<file path="config.mk">
export PLATFORM = asap7
export DESIGN_NAME = can_rx_fifo
export DESIGN_NICKNAME = d
export VERILOG_FILES = /design/src/rtl/can_rx_fifo.sv
export SDC_FILE = /design/constraint.sdc
export NUM_CORES = 1
export LEC_CHECK = 0
export BUFFER_PORTS_ARGS = -buffer_cell BUFx3_ASAP7_75t_R
export CAP_MARGIN = 5
export CORE_MARGIN = 1.2
export CORE_UTILIZATION = 40
export CORNER = BC
export DETAILED_ROUTE_END_ITERATION = 10
export PLACE_DENSITY_LB_ADDON = 0.1
export SETUP_SLACK_MARGIN = 20.0
export SYNTH_ARGS = -nofsm -noshare
export SYNTH_HDL_FRONTEND = slang
export SYNTH_SLANG_ARGS = --single-unit
</file>
<file path="constraint.sdc">
# times in ps, capacitances in fF
create_clock -name clk -period 235 [get_ports clk]
set_input_delay 35.25 -clock clk [delete_from_list [all_inputs] [get_ports clk]]
set_output_delay 35.25 -clock clk [all_outputs]
set_load 1 [all_outputs]
</file>
<file path="src/rtl/can_rx_fifo.sv">
// can_rx_fifo: receive-frame queue with ID acceptance filter.
//
// Captures CRC-valid frames from the CAN receiver, drops frames rejected by
// the CODE/MASK filter, and queues accepted frames in a DEPTH-entry FIFO.
// The oldest frame is exposed through a 32-bit register window.
//
// Optional feature macro: CAN_RXF_FILTER_EN (CODE/MASK registers and the
// acceptance filter). When undefined, every frame_valid is a push candidate
// and rs 4/5 read as zero.
//
// Ports:
//   clk, rst_n      clock, asynchronous active-low reset
//   frame_valid     one-cycle pulse, frame complete and CRC-valid
//   frame_id[28:0]  received ID (standard IDs right-aligned)
//   frame_ext       extended-frame flag
//   frame_rtr       remote-frame flag
//   frame_dlc[3:0]  data length code
//   frame_data[63:0] payload, byte n at [8n+7:8n]
//   cs, we, rs[2:0], d[31:0]  register access (32-bit only)
//   q[31:0]         combinational read data, 0 unless cs & ~we
//   irq             level interrupt = irqen & nempty
module can_rx_fifo #(
  parameter int unsigned DEPTH = 4
) (
  input  logic        clk,
  input  logic        rst_n,
  input  logic        frame_valid,
  input  logic [28:0] frame_id,
  input  logic        frame_ext,
  input  logic        frame_rtr,
  input  logic [3:0]  frame_dlc,
  input  logic [63:0] frame_data,
  input  logic        cs,
  input  logic        we,
  input  logic [2:0]  rs,
  input  logic [31:0] d,
  output logic [31:0] q,
  output logic        irq
);

  localparam int unsigned PW = (DEPTH > 1) ? $clog2(DEPTH) : 1;
  localparam int unsigned CW = PW + 1;
  localparam logic [CW-1:0] FULL_CNT = CW'(DEPTH);

  // Entry layout: {ext, rtr, dlc[3:0], id[28:0], data[63:0]}
  logic [98:0]   mem [DEPTH];
  logic [98:0]   head;
  logic [PW-1:0] wptr, rptr;
  logic [CW-1:0] count;
  logic          ovf, irqen;
  logic          nempty, full;
  logic          reg_wr, stat_wr, pop_req, flush, clr_ovf;
  logic          accept, do_push, do_pop, ovf_set;
  logic          unused_bits;

  assign unused_bits = ^d[30:3];

  assign nempty  = (count != '0);
  assign full    = (count == FULL_CNT);
  assign head    = mem[rptr];

  assign reg_wr  = cs & we;
  assign stat_wr = reg_wr & (rs == 3'd1);
  assign pop_req = stat_wr & d[0];
  assign flush   = stat_wr & d[1];
  assign clr_ovf = stat_wr & d[2];

`ifdef CAN_RXF_FILTER_EN
  logic [29:0] code, mask;

  always_ff @(posedge clk or negedge rst_n) begin
    if (!rst_n) begin
      code <= '0;
      mask <= '0;
    end else begin
      if (reg_wr && rs == 3'd4) code <= d[29:0];
      if (reg_wr && rs == 3'd5) mask <= d[29:0];
    end
  end

  // Registered CODE/MASK: a write in the frame_valid cycle is not yet visible.
  assign accept = frame_valid & ((({frame_ext, frame_id} ^ code) & mask) == '0);
`else
  assign accept = frame_valid;
`endif

  // Flush overrides everything; a pop frees the slot a full-FIFO push needs.
  assign do_pop  = pop_req & nempty & ~flush;
  assign do_push = accept & ~flush & (~full | do_pop);
  assign ovf_set = accept & ~flush & full & ~do_pop;

  always_ff @(posedge clk or negedge rst_n) begin
    if (!rst_n) begin
      wptr  <= '0;
      rptr  <= '0;
      count <= '0;
      ovf   <= 1'b0;
      irqen <= 1'b0;
    end else begin
      if (stat_wr) irqen <= d[31];
      if (flush) begin
        wptr  <= '0;
        rptr  <= '0;
        count <= '0;
      end else begin
        if (do_push) wptr <= wptr + PW'(1);
        if (do_pop)  rptr <= rptr + PW'(1);
        if (do_push && !do_pop)      count <= count + CW'(1);
        else if (!do_push && do_pop) count <= count - CW'(1);
      end
      if (ovf_set)      ovf <= 1'b1;
      else if (clr_ovf) ovf <= 1'b0;
    end
  end

  always_ff @(posedge clk) begin
    if (do_push)
      mem[wptr] <= {frame_ext, frame_rtr, frame_dlc, frame_id, frame_data};
  end

  always_comb begin
    q = '0;
    if (cs && !we) begin
      case (rs)
        3'd0: if (nempty) q = {head[98], head[97], 1'b0, head[92:64]};
        3'd1: q = {irqen, 12'h0, ovf, full, nempty, 8'h0, 4'(count),
                   nempty ? head[96:93] : 4'h0};
        3'd2: if (nempty) q = head[31:0];
        3'd3: if (nempty) q = head[63:32];
`ifdef CAN_RXF_FILTER_EN
        3'd4: q = {2'b00, code};
        3'd5: q = {2'b00, mask};
`endif
        default: q = '0;
      endcase
    end
  end

  assign irq = irqen & nempty;

endmodule

</file>
== Yosys cells after proc, flatten, opt, wreduce, memory -nomap -nowiden ==
Memory sizes are Yosys's and may differ from the RTL's.
Index checks and enable logic that the tools add are counted.
Widths: inputs -> output; s select.

* Output and inout port bits: 33
* Input port bits: 139
* Memories: 1
* RAM bits: 396
* Bits in registers: 9

{| class="wikitable"
|+ Memory list
! name !! words !! bits a word !! rd ports !! clocked after Yosys merged registers in !! wr ports !! RTL line !! text
|-
| mem || 4 || 99 || 1 || 0 || 1 || 46 || <nowiki>logic [98:0] mem [DEPTH];</nowiki>
|}

* Reduce and logical (&&, ||, !) cells: 12
* Multiplexer cells: 17
* Add/subtract/negate cells: 4
* Bitwise operators: 16
* Equality and inequality tests: 4

{| class="wikitable"
|+ Operators with widths
! kind !! number
|-
| $mux 32 || 4
|-
| $pmux 32 s4 || 1
|-
| $and 1x1->1 || 12
|-
| $mux 3 || 3
|-
| $mux 2 || 4
|-
| $eq 3x2->1 const B || 2
|-
| $reduce_bool 2->1 || 3
|-
| $reduce_bool 3->1 || 2
|-
| $add 2x1->2 const B || 2
|-
| $mux 1 || 4
|-
| $mux 4 || 1
|-
| $add 3x1->3 const B || 1
|-
| $eq 3x1->1 const B || 1
|-
| $eq 3x3->1 const B || 1
|-
| $logic_and 1x1->1 || 3
|-
| $logic_not 1->1 || 3
|-
| $logic_not 3->1 || 1
|-
| $not 1->1 || 3
|-
| $sub 3x1->3 const B || 1
|-
| $or 1x1->1 || 1
|}

== Logic depth before layout (Yosys ltp) ==
Gate-level depths: netlist of the first run.

* Depth after elaboration: 12
* Gate-level depth with buffers: 9
* Gate-level depth less buffers: 5

== Least setup slack after synthesis of the first run ==
No wires, ideal clock.

* Kind: register -> output
* From: register rptr[0]
* To: output port q[31]
* Cell stages (with the launch flop): 8
* Data required time: 199.8 ps
* Buffers on the path: 4
* Path slack: 9.5 ps
* Arrival: 190.2 ps
* Cell sequence: DFFASRHQNx1 -> BUFx2 -> BUFx3 -> BUFx3 -> BUFx2 -> OA211x2 -> OA211x2 -> OR3x1

* Word-level cells in the longest chain between the ends: 4

{| class="wikitable"
|+ RTL lines
! item !! RTL line !! text
|-
| start: declaration || 48 || <nowiki>logic [PW-1:0] wptr, rptr;</nowiki>
|-
| start signal: assignment || 107 || <nowiki>if (do_pop) rptr <= rptr + PW'(1);</nowiki>
|-
| $mem_v2 4x99 * || - ||
|-
| $mux 32 (on tied branches) || 129, 125, 128 ||
|-
| $pmux 32 s4 * || 124 || <nowiki>case (rs)</nowiki>
|-
| $mux 32 * || 123 || <nowiki>if (cs && !we) begin</nowiki>
|-
| end: declaration || 37 || <nowiki>output logic [31:0] q,</nowiki>
|}

Every way passes the cells marked *; elsewhere a longest branch is shown, timed or not.

== Final worst setup path of the first run ==
Same ends and word-level chain as after synthesis.

==> reports/qor.yml, run 1 <==
status: "complete, but fails checks"
violations: "setup timing"
worst_slack_ps: -87.00
via_per_inst: 7.692
syn_inst: 2375
synth_seq_area_share: 0.4127
rows: 98
grt_pass1_vias: 20880
track_usage: 0.1199
dieArea_sq_um: 854.7
ios: 172
wl_m4_um: 919
cts_tree: "built"
m2_length_um: 3820
cp-endpoint: "q[31]"
endpoint_kind: "primary output"
hold_viol: 0
drive_above_1_share: 0.4149
root_buffer: "BUFx8"
path_clk_slew_ps: 18
cp.arrival_ps: 287
finalNetCount: 3044
r2r_cells: 11
final_common_cell: "AND3x1"
drtAntennaViolNets: 0
drv_cap: 0
die_w_um: 29.24
power_density_nw_per_um2: 40670
grt_pass1_wl_um: 12800
period_needed_ps: 322.0
syn_avg_cell_area_sq_um: 0.1213
ys_seq_elements: 405
vias: 24360
worst_pin_slew_ps: 74.04
cp-start-kind: "flop"
hp-class: "in -> reg"
place_congestion: 0.5614
fin_skew_ps: 7.412
dpl.cell_count: 2720
rsz0062_at_grt: "true"
crit_type: "reg -> out"
setup_tns_ps: -4482
cp-startpoint: "rptr[0]"
fmax_mhz: 3106
wirelength_um: 9163
synth.distinct_cells: 36
ff2ff_setup_slack_ps: -16
numCtsBuffers: 23
port-buffer-count: 143
fin_cells: 3167
dr.pass1.iters: 4
ctsHtreeMaxLevel: 1
first_iter_violations: 479
clock_sinks: 405
die_y_um: 29.24
utilization: 0.5225
irDropWorstVdd_v: 0.01763
worstPathMaxFanout: 16
gr-total-overflow: 0
topRoutingLayerUsed: "M5"
routed-wl-m3_um: 4269
yosys_warnings: 1
maxSlewViolCount: 0
drc: 0
post-dp-hpwl_um: 5362
rr_startpoint: "count[1]"
pre_cts_ws_ps: -14.25
setup_viol: 320
r2r_end: "mem[0][54]"
clk_latency_ps: 71
synth_area_sq_um: 288.1
fin_crit_sh: 1.370
cts_buffer_depth: 3
p_leak_nw: 278.2
syn_to_final_growth_pct: 28.55
slew_headroom: 0.7686
core_sq_um: 708.7
grt_max_degree: 39
antenna_cells: 0
start_util: 0.4065
required_ps: 200
wl_per_cell_um: 2.893
layout_common_cells: "AND3x1 (398), DFFHQNx1 (396), INVx1 (379)"
final cells by class:
| cell class | count | area (sq um) |
|---|---|---|
| Fill cell | 3787 | 338.4 |
| Inverter | 381 | 16.69 |
| Multi-Input combinational cell | 1378 | 133.4 |
| Tie cell | 9 | 0.3937 |
| Sequential cell | 405 | 118.9 |
| Clock inverter | 6 | 0.5103 |
| Clock buffer | 35 | 8.908 |
| Tap cell | 246 | 7.173 |
| Timing Repair Buffer | 707 | 84.35 |
power by group:
| group | switching, W | internal, W | total, W |
|---|---|---|---|
| sequential | 0.000642 | 0.00491 | 0.00555 |
| clock | 0.000967 | 0.00107 | 0.00204 |
| combinational | 0.00325 | 0.00422 | 0.00747 |
| total | 0.00486 | 0.0102 | 0.0151 |
per-layer routing:
| layer | vias up | GRT usage |
|---|---|---|
| M1 | 9034 | - |
| M2 | 13590 | 0.3122 |
| M3 | 1599 | 0.2343 |
| M4 | 136 | 0.02275 |
| M5 | 0 | 0.01444 |
| M6 | 0 | 0 |
| M7 | - | 0 |
timing repair:
item	in CTS	in global routing
setup endpoints to repair	431	433
cloned	68	29
setup buffers	47	28
pin swaps	205	187
endpoints found under the hold margin	409	3
hold buffers	232	3
resized for setup	256	145
Yosys cell counts:
master       instances  share of area
AND5x2               1         0.0010
BUFx12f              4         0.0036
BUFx10               1        0.00071
NAND3x1              1        0.00056
AND3x1             399           0.12
OR3x1               21         0.0064
NAND2x1            200          0.061
AO21x2             219          0.078
BUFx6f              36          0.018
OA21x2               6         0.0021
OR2x2                1        0.00030
OR5x1                3         0.0012
BUFx3               17         0.0052
INVx2                2        0.00040
AND4x2               1        0.00040
TIEHIx1              1        0.00015
AO21x1             190          0.058
BUFx4f              13         0.0053
AND4x1               8         0.0028
AOI21x1             33          0.013
OAI21x1              3         0.0012
AO32x1               1        0.00040
XNOR2x2              1        0.00056
AO221x1              3         0.0015
OA33x2               5         0.0025
AND2x2              13         0.0039
OA211x2            200          0.081
NOR3x1               1        0.00056
DFFHQNx1           396           0.40
INVx1              379          0.058
BUFx2              140          0.035
NAND2x2              4         0.0020
AND3x2               1        0.00035
DFFASRHQNx1          9          0.012
OR4x1               50          0.018
NOR2x1              12         0.0036
metrics by stage:
step                      hold slack [ps]  total power [W]  area [sq um]
after floorplan                     18.35          0.01054         288.9
after global placement              39.83          0.01122         307.2
after detailed placement            39.85          0.01126         307.2
after CTS                         0.02582          0.01443         357.4
after global routing               0.5323          0.01545         370.3
final                               1.550          0.01506         370.3
sequential cells by signal, summed over array words and instances, names as in the netlist:
name   flops
count      3
mem      396
wptr       2
irqen      1
ovf        1
rptr       2
worst min path at each step:
stage | startpoint | end | slack [ps] | depth (start not counted)
6_report | frame_data[7] | mem[1][7] | 2 | 4
5_1_grt | frame_data[7] | mem[1][7] | 0.5 | 4
4_1_cts | rst_n | irqen | 0.03 | 5
3_5_place_dp | rst_n | wptr[0] | 40 | 1
3_3_place_gp | rst_n | wptr[0] | 40 | 1
2_1_floorplan | rst_n | count[0] | 18 | 0
critical path, stage by stage (launching register included):
cell         delay, ps
DFFASRHQNx1         43
BUFx3               17
BUFx12f             16
BUFx12f             20
NAND2x2              6
OA211x2             25
OR3x1               25
AND3x1              17
OR3x1               23
BUFx3               15
cell families after synthesis:
group / after synthesis / synth area share
other cells: 1 / 0.0001518
simple gates: 716 / 0.2228
xor+xnor: 1 / 0.0005567
flops: 405 / 0.4127
buf+inv: 592 / 0.1264
compound gates: 660 / 0.2374
Power figures use the tool's default switching activity.
==> inputs of run 2 (changes only) <==
- ABC_AREA: not set -> 1
==> run 2 against run 1 <==
  * The run still ends with setup timing unresolved
  * First-iteration DRC count down 0.42%
  * Via count fell by 15%
  * Register-to-register slack got worse by 5 ps
  * Clock-buffer cell count grew 1
  * Critical path depth did not move
  * Maximum frequency grew 4.1%
  * Clock power decreased by 6%
  * Synthesized cell count down 8.9%
  * Sequential power rose by 1%
  * Largest power group unchanged
==> reports/qor.yml, run 2 <==
setup_viol: 334  # was 320
first_iter_violations: 477  # was 479
vias: 20590  # was 24360
final_common_cell: "AO21x1"  # was AND3x1
cp.arrival_ps: 274  # was 287 ps
irDropWorstVdd_v: 0.01360  # was 0.01763 V
finalNetCount: 2763  # was 3044
synth_compound_area_frac: 0.3070  # was 0.2374
rr_startpoint: "count[2]"  # was count[1]
cts_tree: "built"  # unchanged
r2r_cells: 12  # was 11
numCtsBuffers: 23  # unchanged
worstPathMaxFanout: 11  # was 16
root_buffer: "BUFx8"  # unchanged
async_flop_share: 0.02222  # unchanged
track_usage: 0.09930  # was 0.1199
synthFlopType: "DFFHQNx1"  # unchanged
start_util: 0.4034  # was 0.4065
synth_seq_area_share: 0.4368  # was 0.4127
ys_seq_elements: 405  # unchanged
yosys_warnings: 1  # unchanged
synth.distinct_cells: 28  # was 36
dieArea_sq_um: 811.3  # was 854.7 sq um
holdPathStages: 4  # unchanged
cp-start-kind: "flop"  # unchanged
synth_common_cells: "AO21x1 (428), DFFHQNx1 (396), INVx1 (275)"  # was AND3x1 (399), DFFHQNx1 (396), INVx1 (379)
grt_pass1_wl_um: 10240  # was 12800 um
fmax_mhz: 3233  # was 3106 MHz
drc: 0  # unchanged
rsz0062_at_grt: "true"  # unchanged
placed_cell_area_sq_um: 300.5  # was 307.2 sq um
gr-total-overflow: 0  # unchanged
place_congestion: 0.5524  # was 0.5614
post-dp-hpwl_um: 4452  # was 5362 um
endpoint_kind: "primary output"  # unchanged
via_per_inst: 7.152  # was 7.692
r2r_end: "mem[3][85]"  # was mem[0][54]
worst_pin_slew_ps: 67.25  # was 74.04 ps
yosys-top-cells-area: "DFFHQNx1 (42%), AO21x1 (14%), OA21x2 (9.2%), NAND2x1 (8.0%), NOR2x1 (6.5%)"  # was DFFHQNx1 (40%), AND3x1 (12%), OA211x2 (8.1%), AO21x2 (7.8%), NAND2x1 (6.1%)
slew_headroom: 0.7899  # was 0.7686
p_leak_nw: 253.0  # was 278.2 nW
maxSlewViolCount: 0  # unchanged
drtAntennaViolNets: 0  # unchanged
grt_pass1_vias: 18570  # was 20880
required_ps: 200  # about the same
syn_avg_cell_area_sq_um: 0.1258  # was 0.1213 sq um
path_clk_slew_ps: 15  # was 18 ps
drv_cap: 0  # unchanged
clk_latency_ps: 72  # was 71 ps
worstHoldEndpoint: "mem[0][38]"  # was mem[1][7]
fin_crit_sh: 1.316  # was 1.370
crit_type: "reg -> out"  # unchanged
rows: 96  # was 98
dr.pass1.iters: 4  # unchanged
die_y_um: 28.48  # was 29.24 um
clock_sinks: 405  # unchanged
wirelength_um: 7155  # was 9163 um
hp-class: "in -> reg"  # unchanged
layout_common_cells: "AO21x1 (428), DFFHQNx1 (396), INVx1 (270)"  # was AND3x1 (398), DFFHQNx1 (396), INVx1 (379)
syn_to_final_growth_pct: 33.15  # was 28.55%
drive_above_1_share: 0.4560  # was 0.4149
n_fill_cell: 3574  # was 3787
grt_max_degree: 32  # was 39
ff2ff_setup_slack_ps: -21  # was -16 ps
setup_tns_ps: -5065  # was -4482 ps
synth.most_common_cell: "AO21x1"  # was AND3x1
yosys.area.top_type: "DFFHQNx1"  # unchanged
wl_per_cell_um: 2.485  # was 2.893 um
worst_slack_ps: -74.36  # was -87.00 ps
synthXorXnorAreaFrac: 0.0005893  # was 0.0005567
port-buffer-count: 143  # unchanged
hold_viol: 0  # unchanged
largest-register: "mem"  # unchanged
design_area_sq_um: 362.4  # was 370.3 sq um
synth_fa_ha_area_frac: 0  # unchanged
synthSimpleGateAreaFrac: 0.1648  # was 0.2228
min-delay-start: "frame_data[38]"  # was frame_data[7]
status: "complete, but fails checks"  # unchanged
ios: 172  # unchanged
largest_reg_flops: 396  # unchanged
core_sq_um: 674.6  # was 708.7 sq um
ctsHtreeMaxLevel: 1  # unchanged
pre_cts_ws_ps: -8.106  # was -14.25 ps
reg_top3: "mem: 396 flops, count: 3 flops"  # unchanged
violations: "setup timing"  # unchanged
period_needed_ps: 309.4  # was 322.0 ps
fin_skew_ps: 7.298  # was 7.412 ps
antenna_cells: 0  # unchanged
synth_top_area_share: 0.4243  # was 0.4008
cts_buffer_depth: 3  # unchanged
syn_inst: 2163  # was 2375
die_w_um: 28.48  # was 29.24 um
synth_area_sq_um: 272.2  # was 288.1 sq um
synth_comb_area_leader: "compound AO/OA/AOI/OAI gates"  # unchanged
power_density_nw_per_um2: 40000  # was 40670 nW/um^2
==> run 2: cell types whose count changed after synthesis, moves of 39 or more <==
cell	delta
NAND2x1	+49
AO21x2	-219
AND3x1	-387
NOR2x1	+189
AO21x1	+238
INVx1	-104
OA211x2	-200
AO221x1	+73
OA21x2	+240
OR4x1	-48
AOI211x1	+39
==> run 2: what timing repair did <==
item	in CTS	in global routing
hold buffers	175	1
resized for setup	289	244
setup buffers	18	20
hold endpoints to repair	319	1
setup endpoints to repair	418	429
pin swaps	13	9
cloned	39	28
==> run 2: how the worst max path moves through the flow <==
stage	slack, ps	start	depth (start not counted)	to
floorplan	14	count[0]	10	mem[2][29]
global placement	-8	rptr[0]	7	q[23]
detailed placement	-8	rs[1]	11	mem[0][93]
CTS	-73	rptr[0]	9	q[6]
global route	-83	rptr[0]	7	q[28]
finish	-74	rptr[0]	9	q[16]
==> run 2: kinds of logic after synthesis <==
group | Yosys count
compound gates | 814
xor+xnor | 1
buf+inv | 437
flops | 405
other cells | 1
simple gates | 505
==> run 2: metal layers <==
metal | vias up | wire length, um | track usage
M6 | 0 | 0 | 0
M7 | - | 0 | 0
M4 | 135 | 483 | 0.01430
M1 | 8013 | - | -
M5 | 0 | 158 | 0.01673
M2 | 11570 | 3050 | 0.2482
M3 | 876 | 3462 | 0.2025
==> run 2: stage by stage <==
step | power (W) | cells | hold WS, ps | utilization
floorplan | 0.01019 | 2171 | 18.35 | -
global placement | 0.01102 | 2559 | 39.52 | 0.4454
detailed placement | 0.01106 | 2559 | 39.40 | 0.4454
CTS | 0.01383 | 2830 | 0.09696 | 0.5099
global route | 0.01493 | 2879 | 0.4949 | 0.5372
finish | 0.01450 | 2879 | 3.967 | 0.5372
==> run 2: area by class of cell <==
class                   count  area (sq um)  area share
clock buffers              36         8.515     0.02350
repair buffers            588         70.12      0.1935
well taps                 241         7.028     0.01939
flip-flops and latches    405         118.9      0.3280
clock inverters             3        0.2187   0.0006035
tie cells                   9        0.3937    0.001086
multi-input cells        1320         144.9      0.3999
inverters                 277         12.32     0.03400
==> run 2: power by group <==
group          switching [W]  total [W]  internal, W
logic                0.00309    0.00696      0.00387
registers           0.000741    0.00562      0.00488
clock network       0.000926    0.00192     0.000994
total                0.00476     0.0145      0.00974
==> run 2: critical path: stages (launching register included) <==
cell,delay [ps]
DFFASRHQNx1,43
BUFx6f,18
BUFx12f,18
BUFx12f,17
AO21x1,16
AO21x1,15
AO21x1,19
OA21x2,16
AOI21x1,12
BUFx3,16
==> inputs of run 3 (changes only) <==
- clock period: 235 -> 260 ps (I/O delays scaled with it)
==> run 3 against run 2 <==
  * The flow still finishes with violations (setup timing)
  * Final cell count fell by 4.3%
  * Hold slack got worse by 1.0 ps
  * Flip-flop and latch count did not move
==> reports/qor.yml, run 3 (synthesized netlist as in run 2, its figures left out) <==
die_w_um: 28.48  # unchanged
setup_viol: 32  # was 334
fin_cells: 2754  # was 2879
placed_cell_area_sq_um: 295.1  # was 300.5 sq um
endpoint_kind: "primary output"  # unchanged
drive_above_1_share: 0.3172  # was 0.4560
grt_max_degree: 71  # was 32
violations: "setup timing"  # unchanged
dieArea_sq_um: 811.3  # unchanged
power_density_nw_per_um2: 36700  # was 40000 nW/um^2
track_usage: 0.09220  # was 0.09930
largest-register: "mem"  # unchanged
numCtsBuffers: 23  # unchanged
final_common_cell: "AO21x1"  # unchanged
topRoutingLayerUsed: "M5"  # unchanged
port-buffer-count: 143  # unchanged
multi_input_area_sq_um: 129.0  # was 144.9 sq um
die_y_um: 28.48  # unchanged
drc: 0  # unchanged
cp-start-kind: "flop"  # unchanged
path_clk_slew_ps: 14  # was 15 ps
required_ps: 221  # was 200 ps
fin_crit_sh: 1.216
maxSlewViolCount: 0  # unchanged
clk_latency_ps: 73  # was 72 ps
period_needed_ps: 316.3
min-delay-start: "frame_id[27]"  # was frame_data[38]
drv_cap: 0  # unchanged
rows: 96  # unchanged
wirelength_um: 6322  # was 7155 um
worst_slack_ps: -56.26  # was -74.36 ps
first_iter_violations: 418  # was 477
start_util: 0.4034  # unchanged
worst_pin_slew_ps: 72.18  # was 67.25 ps
reg_top3: "mem: 396 flops, count: 3 flops"  # unchanged
setup_tns_ps: -1610  # was -5065 ps
root_buffer: "BUFx8"  # unchanged
rsz0062_at_grt: "true"  # unchanged
register_area_sq_um: 118.9  # unchanged
clock_sinks: 405  # unchanged
r2r_cells: 8  # was 12
syn_to_final_growth_pct: 17.82  # was 33.15%
worstHoldEndpoint: "mem[3][91]"  # was mem[0][38]
whs_ps: 2.930  # was 3.967 ps
via_per_inst: 7.000  # was 7.152
crit_type: "reg -> out"  # unchanged
fin_skew_ps: 7.057  # was 7.298 ps
n_fill_cell: 3558  # was 3574
vias: 19280  # was 20590
wl_per_cell_um: 2.296  # was 2.485 um
hp-class: "in -> reg"  # unchanged
cts_tree: "built"  # unchanged
drtAntennaViolNets: 0  # unchanged
grt_pass1_vias: 17770  # was 18570
place_congestion: 0.5547  # was 0.5524
dr.pass1.iters: 4  # unchanged
pre_cts_ws_ps: 7.274  # was -8.106 ps
gr-total-overflow: 0  # unchanged
wl_m4_um: 380  # was 483 um
rr_startpoint: "count[2]"  # unchanged
largest_reg_flops: 396  # unchanged
r2r_end: "mem[1][65]"  # was mem[3][85]
m2_length_um: 2729  # was 3050 um
worstPathMaxFanout: 8  # was 11
ff2ff_setup_slack_ps: 25  # was -21 ps
holdPathStages: 4  # unchanged
irDropWorstVdd_v: 0.009151  # was 0.01360 V
dpl.cell_count: 2523  # was 2559
core_sq_um: 674.6  # unchanged
design_area_sq_um: 320.7  # was 362.4 sq um
post-dp-hpwl_um: 4319  # was 4452 um
ios: 172  # unchanged
antenna_cells: 0  # unchanged
grt_pass1_wl_um: 9631  # was 10240 um
p_leak_nw: 192.6  # was 253.0 nW
finalNetCount: 2638  # was 2763
ctsHtreeMaxLevel: 1  # unchanged
hold_viol: 0  # unchanged
cp.arrival_ps: 277  # was 274 ps
cts_buffer_depth: 3  # unchanged
routed-wl-m3_um: 3074  # was 3462 um
fmax_mhz: 3162
slew_headroom: 0.7744  # was 0.7899
layout_common_cells: "AO21x1 (428), DFFHQNx1 (396), INVx1 (273)"  # was AO21x1 (428), DFFHQNx1 (396), INVx1 (270)
status: "complete, but fails checks"  # unchanged
run 3: changes by cell type in the layout (fill, tap and decap cells not counted), moves of 6 or more:
cell / previous run / this run
NOR2x1: 50 / 201
NOR2x2: 153 / 2
NAND2x1: 122 / 247
NAND2x2: 130 / 5
BUFx12f: 89 / 10
BUFx4f: 26 / 6
BUFx6f: 75 / 58
BUFx4: 13 / 3
BUFx2: 182 / 176
run 3: timing repair:
action	in CTS	in global routing
hold buffers	171	1
setup endpoints to repair	54	115
hold endpoints to repair	343	1
setup buffers	7	8
pin swaps	11	15
cloned	3	2
gates resized for setup	25	8
run 3: per-layer routing:
layer  vias up  GRT usage
M1        7763          -
M2       10650     0.2285
M3         742     0.1909
M4         127    0.01458
M5           0    0.01267
M6           0          0
M7           -          0
run 3: worst max path at each step:
stage	slack, ps	start	endpoint	depth (start not counted)
final	-56	rptr[0]	q[6]	10
after global routing	-70	rptr[0]	q[6]	10
after CTS	-61	rptr[0]	q[6]	10
after detailed placement	7	count[1]	q[19]	7
after global placement	8	count[1]	q[19]	7
after floorplan	29	count[1]	mem[0][29]	10
run 3: where the power goes:
| part | switching [W] | leakage, nW | internal, W | total (W) |
|---|---|---|---|---|
| logic | 0.00235 | 124 | 0.00269 | 0.00504 |
| registers | 0.000545 | 60.2 | 0.00441 | 0.00495 |
| clock network | 0.000844 | 8.76 | 0.000938 | 0.00178 |
| total | 0.00374 | 193 | 0.00803 | 0.0118 |
run 3: final cells by class:
class                           instances  share of cell area
Sequential cell                       405              0.3708
Timing Repair Buffer                  462              0.1375
Tap cell                              241             0.02192
Clock inverter                          3            0.001046
Inverter                              277             0.03801
Clock buffer                           36             0.02719
Timing Repair inverter                  1           0.0002273
Multi-Input combinational cell       1320              0.4022
Tie cell                                9            0.001228
run 3: per-stage QoR:
stage                 util  power, W
floorplan                -  0.009094
global placement    0.4374  0.009794
detailed placement  0.4374  0.009825
CTS                 0.4727   0.01175
global route        0.4753   0.01216
finish              0.4753   0.01177
run 3: critical path, stage by stage, from the launching register on:
cell and delay [ps]:
DFFASRHQNx1 42, BUFx6f 18, BUFx12f 15, BUFx12f 13, AND2x4 16, AO21x1 15, AO21x1 15, AO21x1 17
NAND2x1 15, OA21x2 20, BUFx3 12
